$ cat config.mk
export PLATFORM = ihp-sg13g2
export DESIGN_NAME = vending_machine_mealy
export DESIGN_NICKNAME = d
export VERILOG_FILES = /design/src/rtl/vending_machine_pkg.sv /design/src/rtl/vm_price_lookup.sv /design/src/rtl/vending_machine_mealy.sv
export SDC_FILE = /design/constraint.sdc
export NUM_CORES = 1
export LEC_CHECK = 0
export BUFFER_PORTS_ARGS = -buffer_cell sg13g2_buf_4
export CAP_MARGIN = 25
export CORE_AREA = 20 20 83 86
export DETAILED_ROUTE_END_ITERATION = 10
export DIE_AREA = 0 0 103 106
export GPL_TIMING_DRIVEN = 0
export PLACE_DENSITY = 0.37
export SYNTH_ARGS = -nofsm -noshare
export SYNTH_HDL_FRONTEND = slang
export SYNTH_SLANG_ARGS = --single-unit
$ cat constraint.sdc
create_clock -name clk -period 1.2 [get_ports clk]
set_clock_uncertainty 0.15 [all_clocks]
set_input_delay 0 -clock clk [delete_from_list [all_inputs] [get_ports clk]]
set_output_delay 0 -clock clk [all_outputs]
set_load 0.01 [all_outputs]
$ cat src/rtl/vending_machine_pkg.sv
// Shared definitions for the vending machine: state encodings, item codes,
// prices and coin values in cents, plus credit/state conversion helpers.
package vending_machine_pkg;

   typedef enum logic [2:0] {
      IDLE = 3'b000,
      CR0  = 3'b001,
      CR5  = 3'b010,
      CR10 = 3'b011,
      CR15 = 3'b100,
      CR20 = 3'b101,
      RF5  = 3'b110,
      RF10 = 3'b111
   } state_t;

   localparam logic [1:0] ITEM_NONE = 2'b00;
   localparam logic [1:0] ITEM_15   = 2'b01;
   localparam logic [1:0] ITEM_20   = 2'b10;
   localparam logic [1:0] ITEM_25   = 2'b11;

   localparam logic [4:0] PRICE_15    = 5'd15;
   localparam logic [4:0] PRICE_20    = 5'd20;
   localparam logic [4:0] PRICE_25    = 5'd25;
   localparam logic [4:0] COIN_NICKEL = 5'd5;
   localparam logic [4:0] COIN_DIME   = 5'd10;

   // Credit held by a credit state; non-credit states hold nothing.
   function automatic logic [4:0] state_credit(input state_t s);
      case (s)
         CR5:     state_credit = 5'd5;
         CR10:    state_credit = 5'd10;
         CR15:    state_credit = 5'd15;
         CR20:    state_credit = 5'd20;
         default: state_credit = 5'd0;
      endcase
   endfunction

   // Credit state for a below-price credit amount.
   function automatic state_t credit_state(input logic [4:0] c);
      case (c)
         5'd0:    credit_state = CR0;
         5'd5:    credit_state = CR5;
         5'd10:   credit_state = CR10;
         5'd15:   credit_state = CR15;
         5'd20:   credit_state = CR20;
         default: credit_state = IDLE;
      endcase
   endfunction

endpackage

$ cat src/rtl/vm_price_lookup.sv
// Maps the latched item code to its price in cents (no item -> 0).
module vm_price_lookup
   import vending_machine_pkg::*;
(
   input  logic [1:0] selected_item,
   output logic [4:0] price
);

   // Pure table lookup.
   always_comb begin
      price = 5'd0;
      case (selected_item)
         ITEM_15: price = PRICE_15;
         ITEM_20: price = PRICE_20;
         ITEM_25: price = PRICE_25;
         default: price = 5'd0;
      endcase
   end

endmodule

$ cat src/rtl/vending_machine_mealy.sv
// Mealy vending machine: 15/20/25c items, nickel/dime coins, at most 5c
// overpayment returned with the vend. Cancel and the RF5/RF10 refund
// states are built only when VM_CANCEL_EN is defined; otherwise cancel is
// ignored and RF5/RF10 decode to IDLE. ps and selected_item are kept as
// plainly named registers so they can be probed hierarchically.
module vending_machine_mealy
   import vending_machine_pkg::*;
(
   input  logic       clk,
   input  logic       rst,
   input  logic       nickel,
   input  logic       dime,
   input  logic       cancel,
   input  logic [1:0] item_select,
   output logic       vend,
   output logic       change_5C,
   output logic       change_10C
);

   state_t     ps;
   state_t     ns;
   logic [1:0] selected_item;
   logic [1:0] sel_next;
   logic [4:0] price;
   logic [4:0] credit;
   logic [4:0] credit_new;
   logic       cancel_req;
   logic       vend_c;
   logic       c5_c;
   logic       c10_c;

   vm_price_lookup u_price (
      .selected_item (selected_item),
      .price         (price)
   );

`ifdef VM_CANCEL_EN
   assign cancel_req = cancel;
`else
   logic unused_cancel;
   assign unused_cancel = cancel;
   assign cancel_req    = 1'b0;
`endif

   // Dime wins over nickel when both arrive in one cycle.
   assign credit     = state_credit(ps);
   assign credit_new = credit + (dime ? COIN_DIME : COIN_NICKEL);

   // State and selection registers with synchronous active-low reset.
   always_ff @(posedge clk) begin
      if (!rst) begin
         ps            <= IDLE;
         selected_item <= ITEM_NONE;
      end else begin
         ps            <= ns;
         selected_item <= sel_next;
      end
   end

   // Next state, next selection and Mealy outputs.
   always_comb begin
      ns       = ps;
      sel_next = selected_item;
      vend_c   = 1'b0;
      c5_c     = 1'b0;
      c10_c    = 1'b0;
      case (ps)
         IDLE: begin
            if (item_select != ITEM_NONE) begin
               ns       = CR0;
               sel_next = item_select;
            end
         end
         CR0, CR5, CR10, CR15, CR20: begin
            if (cancel_req) begin
               // Refund credit; 15c and 20c need a second coin cycle.
               case (ps)
                  CR5:  begin c5_c  = 1'b1; ns = IDLE; end
                  CR10: begin c10_c = 1'b1; ns = IDLE; end
                  CR15: begin c10_c = 1'b1; ns = RF5;  end
                  CR20: begin c10_c = 1'b1; ns = RF10; end
                  default: ns = IDLE;
               endcase
            end else if (dime || nickel) begin
               if (credit_new < price) begin
                  ns = credit_state(credit_new);
               end else begin
                  // Overpayment is at most one nickel.
                  vend_c = 1'b1;
                  c5_c   = (credit_new != price);
                  ns     = IDLE;
               end
            end
         end
`ifdef VM_CANCEL_EN
         RF5:  begin c5_c  = 1'b1; ns = IDLE; end
         RF10: begin c10_c = 1'b1; ns = IDLE; end
`endif
         default: ns = IDLE;
      endcase
      if (ns == IDLE) sel_next = ITEM_NONE;
   end

   assign vend       = rst & vend_c;
   assign change_5C  = rst & c5_c;
   assign change_10C = rst & c10_c;

endmodule

==> impl_metrics.json, run 1 <==
{
  "drt_iter0_drc": 28,
  "reg2reg_to": "ps[0]$_SDFF_PN0_",
  "min_to": "ps[0]$_SDFF_PN0_",
  "metal4_length_um": 78,
  "synth-simple-area-share": 0.313,
  "seq_power_share": 0.485,
  "place_congestion": 0.474,
  "vias": 595,
  "max-vdd-ir-drop_mv": 2.64,
  "path_cells": "buf_8 -> buf_16 -> or4_1 -> nand3_1 -> nand4_1 -> a221oi_1",
  "cp-end-kind": "register",
  "instances_no_fill": 108,
  "power.switching_uw": 136,
  "tapCellCount": 0,
  "nFillCells": 253,
  "initial_core_util": 0.249,
  "die-area_sq_um": 10900,
  "post-dp-hpwl_um": 1730,
  "p_clk_frac": 0.186,
  "maxSlewViolCount": 0,
  "ioPinCount": 10,
  "multi_input_area_sq_um": 573,
  "reg2reg_depth": 6,
  "max_cap_viol_count": 0,
  "dp_slack_ps": -204,
  "reg2reg_slack_ps": -50,
  "core_sq_um": 3770,
  "ant_nets": 0,
  "routedWlPerCell_um": 21.5,
  "post-route-period-util": 1.04,
  "grt-ovfl-total": 0,
  "leakagePower_uw": 0.157,
  "comb_power_share": 0.328,
  "firstDrtPassIters": 4,
  "cp.required_ps": 1040,
  "syn_area_per_cell_sq_um": 13.0,
  "drive_above_1_share": 0.296,
  "finalCriticalPeriod_ps": 1250,
  "synth_xor_area_frac": 0,
  "synthCells": 72,
  "cts_root_buf": "buf_2",
  "grtUsageTotal": 0.0320,
  "wl_metal2_um": 1280,
  "area_delta_synth_final_pct": 49.3,
  "outcome": "complete, but fails checks",
  "via_per_inst": 5.51,
  "ys.warnings.count": 1,
  "cts.reportedPaths.clkPinSlew_ps": 40,
  "synth_mux_area_frac": 0,
  "worst_path_max_delay_cell": "or4_1",
  "timing.rr.start": "ps[2]$_SDFF_PN0_",
  "hold_viol": 0,
  "seq_area_sq_um": 250,
  "clock.fmax_ghz": 0.798,
  "clockBufferDepth": 2,
  "cts_tree": "done",
  "syn_area_sq_um": 938,
  "numPortBuffers": 7,
  "worstHoldStart": "nickel",
  "wl_metal3_um": 961,
  "timing.final.ws_setup_ps": -53.4,
  "layout.nets": 116,
  "drv_fanout": 0,
  "dp.cells": 87,
  "switching_share": 0.258,
  "grt_pass1_wl_um": 3740,
  "n_antenna_cell": 0,
  "rsz0062_at_grt": "true",
  "crit_type": "reg -> reg",
  "internal_power_uw": 392,
  "yosys-top-cells-area": "dfrbpq_1 (26%), a21oi_1 (9.7%), o21ai_1 (5.8%), nand2_1 (5.4%), buf_8 (5.0%)",
  "htreeDepth": 1,
  "cp_slowest_stage_delay_ps": 210,
  "grt_max_degree": 9,
  "synth_seq_cells": 5,
  "synth_top_area_cell": "dfrbpq_1",
  "worst_pin_slew_ps": 172,
  "drc": 0,
  "yosysSeqAreaShare": 0.261,
  "clk_latency_ps": 150,
  "dominantRegCellSynth": "dfrbpq_1",
  "violations": "negative setup slack",
  "cp-start-kind": "register",
  "grt_antenna_before_repair": 0,
  "hp-class": "in -> reg",
  "ys_types": 29,
  "path_max_fanout": 7,
  "slew_headroom": 0.931,
  "crit_arrival_ps": 1100,
  "wirelength_um": 2320,
  "synth_compound_area_frac": 0.269,
  "setup_violations": 1,
  "grt_pass1_vias": 609,
  "clock-sinks": 5,
  "setup_tns_ps": -53.4,
  "die_y_um": 106,
  "power.density_nw_per_um2": 377,
  "die_w_um": 103,
  "synth_top_area_frac": 0.261,
  "whs_path_depth": 4,
  "synth_comb_area_leader": "simple AND/OR/NAND/NOR gates",
  "row_count": 16,
  "numCtsBuffers": 3
}
[cells by family after synthesis]
| family | count (synthesis) |
|---|---|
| DFF | 5 |
| AOI/OAI and AO/OA | 24 |
| other | 2 |
| and+or+nand+nor | 31 |
| buffers and inverters | 10 |
[final cells by class]
cell class,instances,share of cell area
multi-input combinational,55,0.409
timing repair buffer,28,0.263
sequential,5,0.179
buffer,4,0.0712
tie,6,0.0311
inverter,6,0.0233
clock buffer,3,0.0194
clock inverter,1,0.00389
[routing by layer]
| metal | vias up | part of all wire | GRT usage |
|---|---|---|---|
| Metal1 | 321 | - | - |
| Metal2 | 260 | 0.55 | 0.0874 |
| Metal3 | 14 | 0.41 | 0.0467 |
| Metal4 | 0 | 0.034 | 0 |
| Metal5 | - | 0 | 0 |
[stage by stage]
step           instance area [sq um]  total power, uW  hold slack, ps   util
3_5_place_dp                    1100              389            49.2  0.291
6_report                        1400              528            38.1  0.371
3_3_place_gp                    1070              388            53.1  0.283
5_1_grt                         1400              564            58.1  0.371
2_1_floorplan                    967              343           -33.1      -
4_1_cts                         1350              524            14.1  0.358
[power groups by stage]
| stage | Sequential, uW | Clock [uW] | Combinational [uW] |
|---|---|---|---|
| 2_1_floorplan | 255 | 0 | 88.3 |
| 3_3_place_gp | 261 | 0 | 127 |
| 3_5_place_dp | 259 | 0 | 131 |
| 4_1_cts | 257 | 103 | 164 |
| 5_1_grt | 258 | 116 | 189 |
| 6_report | 256 | 98.4 | 173 |
[cells in the mapped netlist, types with 2 or more instances]
cell / count
a21oi_1: 10
nand2_1: 7
inv_1: 6
o21ai_1: 6
dfrbpq_1: 5
a221oi_1: 3
nand3_1: 3
nor2_1: 3
nor2b_1: 3
a22oi_1: 2
buf_8: 2
nand2b_1: 2
nor2_2: 2
nor3_1: 2
nor4_1: 2
[what timing repair did]
item | 4_1_cts | 5_1_grt
endpoints found under the hold margin | 4 | 0
gates resized for setup | 15 | 3
hold buffers | 4 | 0
setup endpoints to repair | 6 | 5
setup buffers | 8 | 5
pin swaps | 7 | 5
[critical path, delay by kind of cell (launching register included)]
family / cells / cell delay [ps]
buf+inv: 2 / 150
compound gates: 1 / 210
simple gates: 3 / 410
flops: 1 / 190
[worst max path at each step]
stage	start	endpoint	cells after the start
6_report	ps[2]$_SDFF_PN0_	ps[0]$_SDFF_PN0_	6
5_1_grt	ps[0]$_SDFF_PN0_	ps[0]$_SDFF_PN0_	6
4_1_cts	ps[2]$_SDFF_PN0_	ps[0]$_SDFF_PN0_	6
3_5_place_dp	ps[0]$_SDFF_PN0_	ps[0]$_SDFF_PN0_	6
3_3_place_gp	ps[1]$_SDFF_PN0_	selected_item[0]$_SDFFE_PP0P_	5
2_1_floorplan	ps[1]$_SDFF_PN0_	selected_item[0]$_SDFFE_PP0P_	5
[state kept, by name, summed over array words and instances (netlist names)]
register,cells
ps,3
selected_item,2
[layout by cell type (no fill, tap or decap)]
cell type,Yosys,layout
a21o_1,1,1
a21o_2,1,1
a21oi_1,10,9
a21oi_2,1,2
a221oi_1,3,3
a22oi_1,2,2
and2_1,1,1
buf_1,1,14
buf_16,1,2
buf_2,0,3
buf_4,0,8
buf_8,2,4
dfrbpq_1,5,2
dfrbpq_2,0,3
dlygate4sd3_1,0,4
inv_1,6,7
nand2_1,7,7
nand2b_1,2,2
nand3_1,3,3
nand4_1,1,1
nor2_1,3,2
nor2_2,2,3
nor2b_1,3,1
nor2b_2,1,3
nor3_1,2,2
nor3_2,1,1
nor4_1,2,1
nor4_2,0,1
o21ai_1,6,6
or2_1,1,1
or3_2,1,1
or4_1,1,1
tiehi,1,5
tielo,1,1
Note: power is estimated with default switching activity, not from simulation.
==> run 2: changes to the inputs <==
--- a/config.mk
+++ b/config.mk
@@ -5,13 +5,14 @@
 export SDC_FILE = /design/constraint.sdc
 export NUM_CORES = 1
 export LEC_CHECK = 0
+export ABC_AREA = 1
 export BUFFER_PORTS_ARGS = -buffer_cell sg13g2_buf_4
 export CAP_MARGIN = 25
 export CORE_AREA = 20 20 83 86
 export DETAILED_ROUTE_END_ITERATION = 10
 export DIE_AREA = 0 0 103 106
 export GPL_TIMING_DRIVEN = 0
-export PLACE_DENSITY = 0.37
+export PLACE_DENSITY = 0.39
 export SYNTH_ARGS = -nofsm -noshare
 export SYNTH_HDL_FRONTEND = slang
 export SYNTH_SLANG_ARGS = --single-unit
==> run 2 against run 1 <==
The run still ends with negative setup slack unresolved. Maximum frequency decreased by 19%. Cell count increased by 14%. Final area decreased by 2.2%. Largest power group is now combinational cells. Wire length decreased by 11%. Worst setup slack got worse by 300 ps. Sequential power increased by 3%. Via count increased by 3.9%. Register-to-register slack got worse by 300 ps. Sequential share of layout area increased by 0.27 points. Critical path type unchanged. First-iteration DRC count decreased by 68%.
==> impl_metrics.json, run 2 <==
{
  "regMostFlops": "ps",
  "yosys-top-cells-area": "dfrbpq_1 (24%), nand2_1 (18%), nand2_2 (7.4%), nor2_2 (5.3%), a21oi_1 (5.3%)",
  "yosysSeqAreaShare": 0.239,
  "power.density_nw_per_um2": 462,
  "grtUsageTotal": 0.0298,
  "numPortBuffers": 7,
  "die-area_sq_um": 10900,
  "hp-class": "in -> reg",
  "synth_seq_cells": 5,
  "reg2reg_slack_ps": -350,
  "cp-end-kind": "register",
  "critPathLaunch": "ps[1]$_SDFF_PN0_",
  "firstDrtPassIters": 4,
  "drt_iter0_drc": 9,
  "synth.most_common_cell": "nand2_1",
  "slew_headroom": 0.877,
  "wirelength_um": 2060,
  "row_count": 16,
  "instances_no_fill": 123,
  "syn_area_sq_um": 1030,
  "cts_root_buf": "buf_2",
  "critical_path.top_delay_family": "simple AND/OR/NAND/NOR gates",
  "die_y_um": 106,
  "wl_metal3_um": 916,
  "timing.rr.start": "ps[1]$_SDFF_PN0_",
  "wl_metal2_um": 1080,
  "place_congestion": 0.494,
  "timing.final.ws_setup_ps": -351,
  "clk_latency_ps": 140,
  "max-vdd-ir-drop_mv": 7.20,
  "cp_common_cell": "nand2_1",
  "worstHoldStart": "nickel",
  "largest_reg_flops": 3,
  "layout.nets": 131,
  "grt_max_degree": 9,
  "worst_pin_slew_ps": 309,
  "cp.required_ps": 1070,
  "grt_pass1_vias": 652,
  "rsz0062_at_grt": "true",
  "cp_num_buf_inv": 3,
  "post-route-period-util": 1.29,
  "grt-ovfl-total": 0,
  "drc": 0,
  "synth_commonest_cells": "nand2_1 (26), inv_1 (7), nand2_2 (7)",
  "htreeDepth": 1,
  "setup_violations": 7,
  "finalCriticalPeriod_ps": 1550,
  "synth_top_area_frac": 0.239,
  "max_cap_viol_count": 0,
  "final_util": 0.363,
  "synth_top_area_cell": "dfrbpq_1",
  "n_antenna_cell": 0,
  "leakagePower_uw": 0.155,
  "nFillCells": 264,
  "maxSlewViolCount": 0,
  "cts.reportedPaths.clkPinSlew_ps": 40,
  "die_w_um": 103,
  "reg_top3": "ps: 3 flops, selected_item: 2 flops",
  "ant_nets": 0,
  "path_max_fanout": 5,
  "tapCellCount": 0,
  "cp_slowest_stage_delay_ps": 210,
  "clock-sinks": 5,
  "metal4_length_um": 65,
  "crit_arrival_ps": 1420,
  "synthCells": 93,
  "clockBufferDepth": 2,
  "setup_tns_ps": -2020,
  "ys_types": 24,
  "numCtsBuffers": 3,
  "area_delta_synth_final_pct": 33.4,
  "cts_tree": "done",
  "cp-start-kind": "register",
  "syn_area_per_cell_sq_um": 11.0,
  "outcome": "complete, but fails checks",
  "worst_path_max_delay_cell": "dfrbpq_2",
  "ys.warnings.count": 1,
  "mostFrequentLayoutCell": "nand2_1",
  "hold_ws_ps": 71.1,
  "hold_viol": 0,
  "core_sq_um": 3770,
  "dominantRegCellSynth": "dfrbpq_1",
  "grt_pass1_wl_um": 3560,
  "layout_common_cells": "nand2_1 (23), buf_1 (12), nand2_2 (10)",
  "power_uw": 633,
  "violations": "negative setup slack",
  "crit_type": "reg -> reg",
  "dp.cells": 105,
  "drv_fanout": 0,
  "ioPinCount": 10,
  "grt_antenna_before_repair": 0,
  "vias": 618,
  "via_per_inst": 5.02,
  "clock.fmax_ghz": 0.645,
  "initial_core_util": 0.272,
  "drive_above_1_share": 0.350,
  "path_cells": "inv_4 -> nor2_2 -> inv_2 -> o21ai_1 -> nand2b_1 -> nand3_1 -> nor2b_2 -> nand2_2 -> buf_1 -> nand3_1 -> nand2_1 -> nand2_1 -> nand2_1 -> nand2_2 -> a21oi_1",
  "post-dp-hpwl_um": 1690,
  "routedWlPerCell_um": 16.8
}
[run 2: per-stage QoR]
| stage | area (sq um) | setup WS (ps) |
|---|---|---|
| finish | 1370 | -351 |
| global route | 1370 | -525 |
| CTS | 1360 | -363 |
| detailed placement | 1170 | -512 |
| global placement | 1160 | -419 |
| floorplan | 1060 | -169 |
[run 2: final timing paths]
check	cells after the start	end
max	15	selected_item[0]$_SDFFE_PP0P_
min	5	ps[1]$_SDFF_PN0_
min reg2reg	4	selected_item[1]$_SDFFE_PP0P_
max reg2reg	15	selected_item[0]$_SDFFE_PP0P_
[run 2: kinds of logic (layout without fill, tap and decap cells)]
family | Yosys count | after routing | share of synthesized area
compound gates | 16 | 16 | 0.161
buf+inv | 11 | 37 | 0.0760
flops | 5 | 5 | 0.239
other cells | 2 | 6 | 0.0141
simple gates | 58 | 58 | 0.496
xor+xnor | 1 | 1 | 0.0141
[run 2: repair_timing]
| item | 4_1_cts | 5_1_grt |
|---|---|---|
| setup buffers | 11 | 1 |
| resized for setup | 10 | 1 |
| hold buffers | 3 | 0 |
| endpoints found under the hold margin | 5 | 0 |
| pin swaps | 13 | 7 |
| setup endpoints to repair | 7 | 7 |
[run 2: power breakdown]
| group | internal, uW | switching (uW) | total, uW |
|---|---|---|---|
| Sequential | 251 | 12.2 | 263 |
| Clock | 51.5 | 43.3 | 95.0 |
| Combinational | 126 | 150 | 275 |
[run 2: cell type report]
| type | instances | area (sq um) | area share |
|---|---|---|---|
| Clock buffer | 3 | 27.2 | 0.0199 |
| Multi-Input combinational cell | 75 | 717 | 0.523 |
| Timing Repair Buffer | 23 | 263 | 0.192 |
| Sequential cell | 5 | 249 | 0.181 |
| Tie cell | 6 | 43.5 | 0.0318 |
| Buffer | 1 | 7.26 | 0.00530 |
| Clock inverter | 1 | 5.44 | 0.00397 |
| Inverter | 9 | 58.1 | 0.0424 |
[run 2: worst register-to-register path: stages (launching register included)]
cell	delay, ps
dfrbpq_2	210
inv_4	30
nor2_2	110
inv_2	50
o21ai_1	50
nand2b_1	110
nand3_1	120
nor2b_2	120
nand2_2	30
buf_1	60
nand3_1	80
nand2_1	50
nand2_1	50
nand2_1	40
nand2_2	70
a21oi_1	80
[run 2: metal layers]
| metal | up-vias | global-route usage | share of wire |
|---|---|---|---|
| Metal5 | - | 0 | 0 |
| Metal4 | 0 | 0 | 0.032 |
| Metal3 | 7 | 0.0471 | 0.44 |
| Metal2 | 262 | 0.0763 | 0.52 |
| Metal1 | 349 | - | - |
==> run 3: changes to the inputs <==
--- a/config.mk
+++ b/config.mk
@@ -6,13 +6,13 @@
 export NUM_CORES = 1
 export LEC_CHECK = 0
 export ABC_AREA = 1
-export BUFFER_PORTS_ARGS = -buffer_cell sg13g2_buf_4
 export CAP_MARGIN = 25
-export CORE_AREA = 20 20 83 86
+export CORE_AREA = 20 20 88 91
 export DETAILED_ROUTE_END_ITERATION = 10
-export DIE_AREA = 0 0 103 106
+export DIE_AREA = 0 0 108 111
+export DONT_BUFFER_PORTS = 1
 export GPL_TIMING_DRIVEN = 0
-export PLACE_DENSITY = 0.39
+export PLACE_DENSITY = 0.32
 export SYNTH_ARGS = -nofsm -noshare
 export SYNTH_HDL_FRONTEND = slang
 export SYNTH_SLANG_ARGS = --single-unit
==> run 3 against run 2 <==
Combinational power decreased by 7.6%. Worst setup slack got worse by 37 ps. Sequential power about the same. Via count decreased by 3.1%. Largest power group is now sequential cells. Hold slack got worse by 270 ps. First-iteration DRC count increased to 5.3 times the previous value. Utilization decreased by 9.6 points. The flow finishes with violations (negative hold slack, negative setup slack). Clock power decreased by 0.4%.
==> impl_metrics.json, run 3 (same netlist as run 2, synthesis figures left out) <==
{
  "worst_pin_slew_ps": 272,
  "die_w_um": 108,
  "clock.fmax_ghz": 0.630,
  "path_max_fanout": 5,
  "post-route-period-util": 1.32,
  "post-dp-hpwl_um": 1680,
  "dp.cells": 98,
  "leakagePower_uw": 0.211,
  "worst_path_max_delay_cell": "dfrbpq_2",
  "drt_iter0_drc": 48,
  "wl_metal3_um": 880,
  "die_y_um": 111,
  "path_cells": "inv_4 -> nor2_2 -> nand3_1 -> buf_2 -> a21o_1 -> nand2_2 -> nor2_2 -> nand2_2 -> nor2b_2 -> a21oi_2 -> nor2_2 -> nor2_2 -> a21oi_1",
  "row_count": 18,
  "cp_common_cell": "nor2_2",
  "maxSlewViolCount": 0,
  "dp_slack_ps": -454,
  "clockBufferDepth": 2,
  "clock-sinks": 5,
  "grt_antenna_before_repair": 0,
  "layout.nets": 120,
  "drc": 0,
  "initial_core_util": 0.223,
  "slew_headroom": 0.892,
  "drive_above_1_share": 0.357,
  "multi_input_area_sq_um": 728,
  "via_per_inst": 5.35,
  "htreeDepth": 1,
  "area_delta_synth_final_pct": 19.8,
  "seq_area_sq_um": 250,
  "rsz0062_at_grt": "true",
  "metal4_length_um": 41,
  "hold_viol": 5,
  "wirelength_um": 2220,
  "clk_latency_ps": 140,
  "ant_nets": 0,
  "setup_violations": 7,
  "ioPinCount": 10,
  "tapCellCount": 0,
  "numPortBuffers": 0,
  "hp-class": "in -> reg",
  "mostFrequentLayoutCell": "nand2_1",
  "largest_reg_flops": 3,
  "vias": 599,
  "hold_ws_ps": -201,
  "finalCriticalPeriod_ps": 1590,
  "max-vdd-ir-drop_mv": 3.28,
  "n_antenna_cell": 0,
  "grt-ovfl-total": 0,
  "numCtsBuffers": 3,
  "power.density_nw_per_um2": 500,
  "cp.required_ps": 1070,
  "timing.final.ws_setup_ps": -388,
  "outcome": "complete, but fails checks",
  "regMostFlops": "ps",
  "routedWlPerCell_um": 19.8,
  "highest_layer": "Metal4",
  "grtUsageTotal": 0.0255,
  "wl_metal2_um": 1300,
  "place_congestion": 0.481,
  "violations": "negative hold slack, negative setup slack",
  "grt_pass1_wl_um": 3330,
  "layout_common_cells": "nand2_1 (20), nand2_2 (13), buf_1 (10)",
  "cp_slowest_stage_delay_ps": 210,
  "instances_no_fill": 112,
  "grt_pass1_vias": 587,
  "cp-start-kind": "register",
  "core_sq_um": 4600,
  "firstDrtPassIters": 4,
  "max_cap_viol_count": 0,
  "nFillCells": 350,
  "cts_tree": "done",
  "cts.reportedPaths.clkPinSlew_ps": 40,
  "crit_arrival_ps": 1460,
  "cp-end-kind": "register",
  "crit_type": "reg -> reg",
  "drv_fanout": 0,
  "cts_root_buf": "buf_2",
  "die-area_sq_um": 12000,
  "reg_top3": "ps: 3 flops, selected_item: 2 flops",
  "grt_max_degree": 9
}
## run 3: what timing repair did
action / CTS / global route
pin swaps: 9 / 9
endpoints found under the hold margin: 5 / 5
setup endpoints to repair: 7 / 7
setup buffers: 4 / 7
resized for setup: 5 / 10
## run 3: worst max-delay path, delay by kind of cell, from the launching register on
family	cells	cell delay (ps)
buf+inv	2	140
simple gates	8	670
flops	1	210
compound gates	3	290
## run 3: metal layers
metal | track usage | vias up
Metal2 | 0.0707 | 268
Metal3 | 0.0366 | 6
Metal4 | 0 | 0
Metal5 | 0 | -
Metal1 | - | 325
## run 3: path summary, 6_finish.rpt
| check | start | to | slack, ps | cells past startpoint |
|---|---|---|---|---|
| max | ps[1]$_SDFF_PN0_ | selected_item[0]$_SDFFE_PP0P_ | -390 | 13 |
| min | rst | ps[0]$_SDFF_PN0_ | -200 | 2 |
| max reg2reg | ps[1]$_SDFF_PN0_ | selected_item[0]$_SDFFE_PP0P_ | -390 | 13 |
| min reg2reg | selected_item[1]$_SDFFE_PP0P_ | selected_item[1]$_SDFFE_PP0P_ | 280 | 4 |
## run 3: per-stage QoR
step	hold WS [ps]	power [uW]	instance area [sq um]	utilization	setup TNS, ps
3_5_place_dp	-48.8	484	1070	0.232	-2250
3_3_place_gp	-47.2	486	1060	0.230	-1800
6_report	-201	615	1230	0.267	-2170
5_1_grt	-198	653	1230	0.267	-2840
2_1_floorplan	-60.9	443	1060	-	-606
4_1_cts	-200	592	1160	0.252	-2100
## run 3: report_power, final
group          internal, uW  switching [uW]
Combinational           108             146
Clock                  51.5            43.0
Sequential              252            13.8
## run 3: layout make-up
| cell class | count | area share |
|---|---|---|
| sequential | 5 | 0.204 |
| buffer | 1 | 0.00590 |
| inverter | 9 | 0.0457 |
| timing repair buffer | 12 | 0.0914 |
| tie | 6 | 0.0354 |
| clock inverter | 1 | 0.00442 |
| clock buffer | 3 | 0.0221 |
| multi-input combinational | 75 | 0.591 |
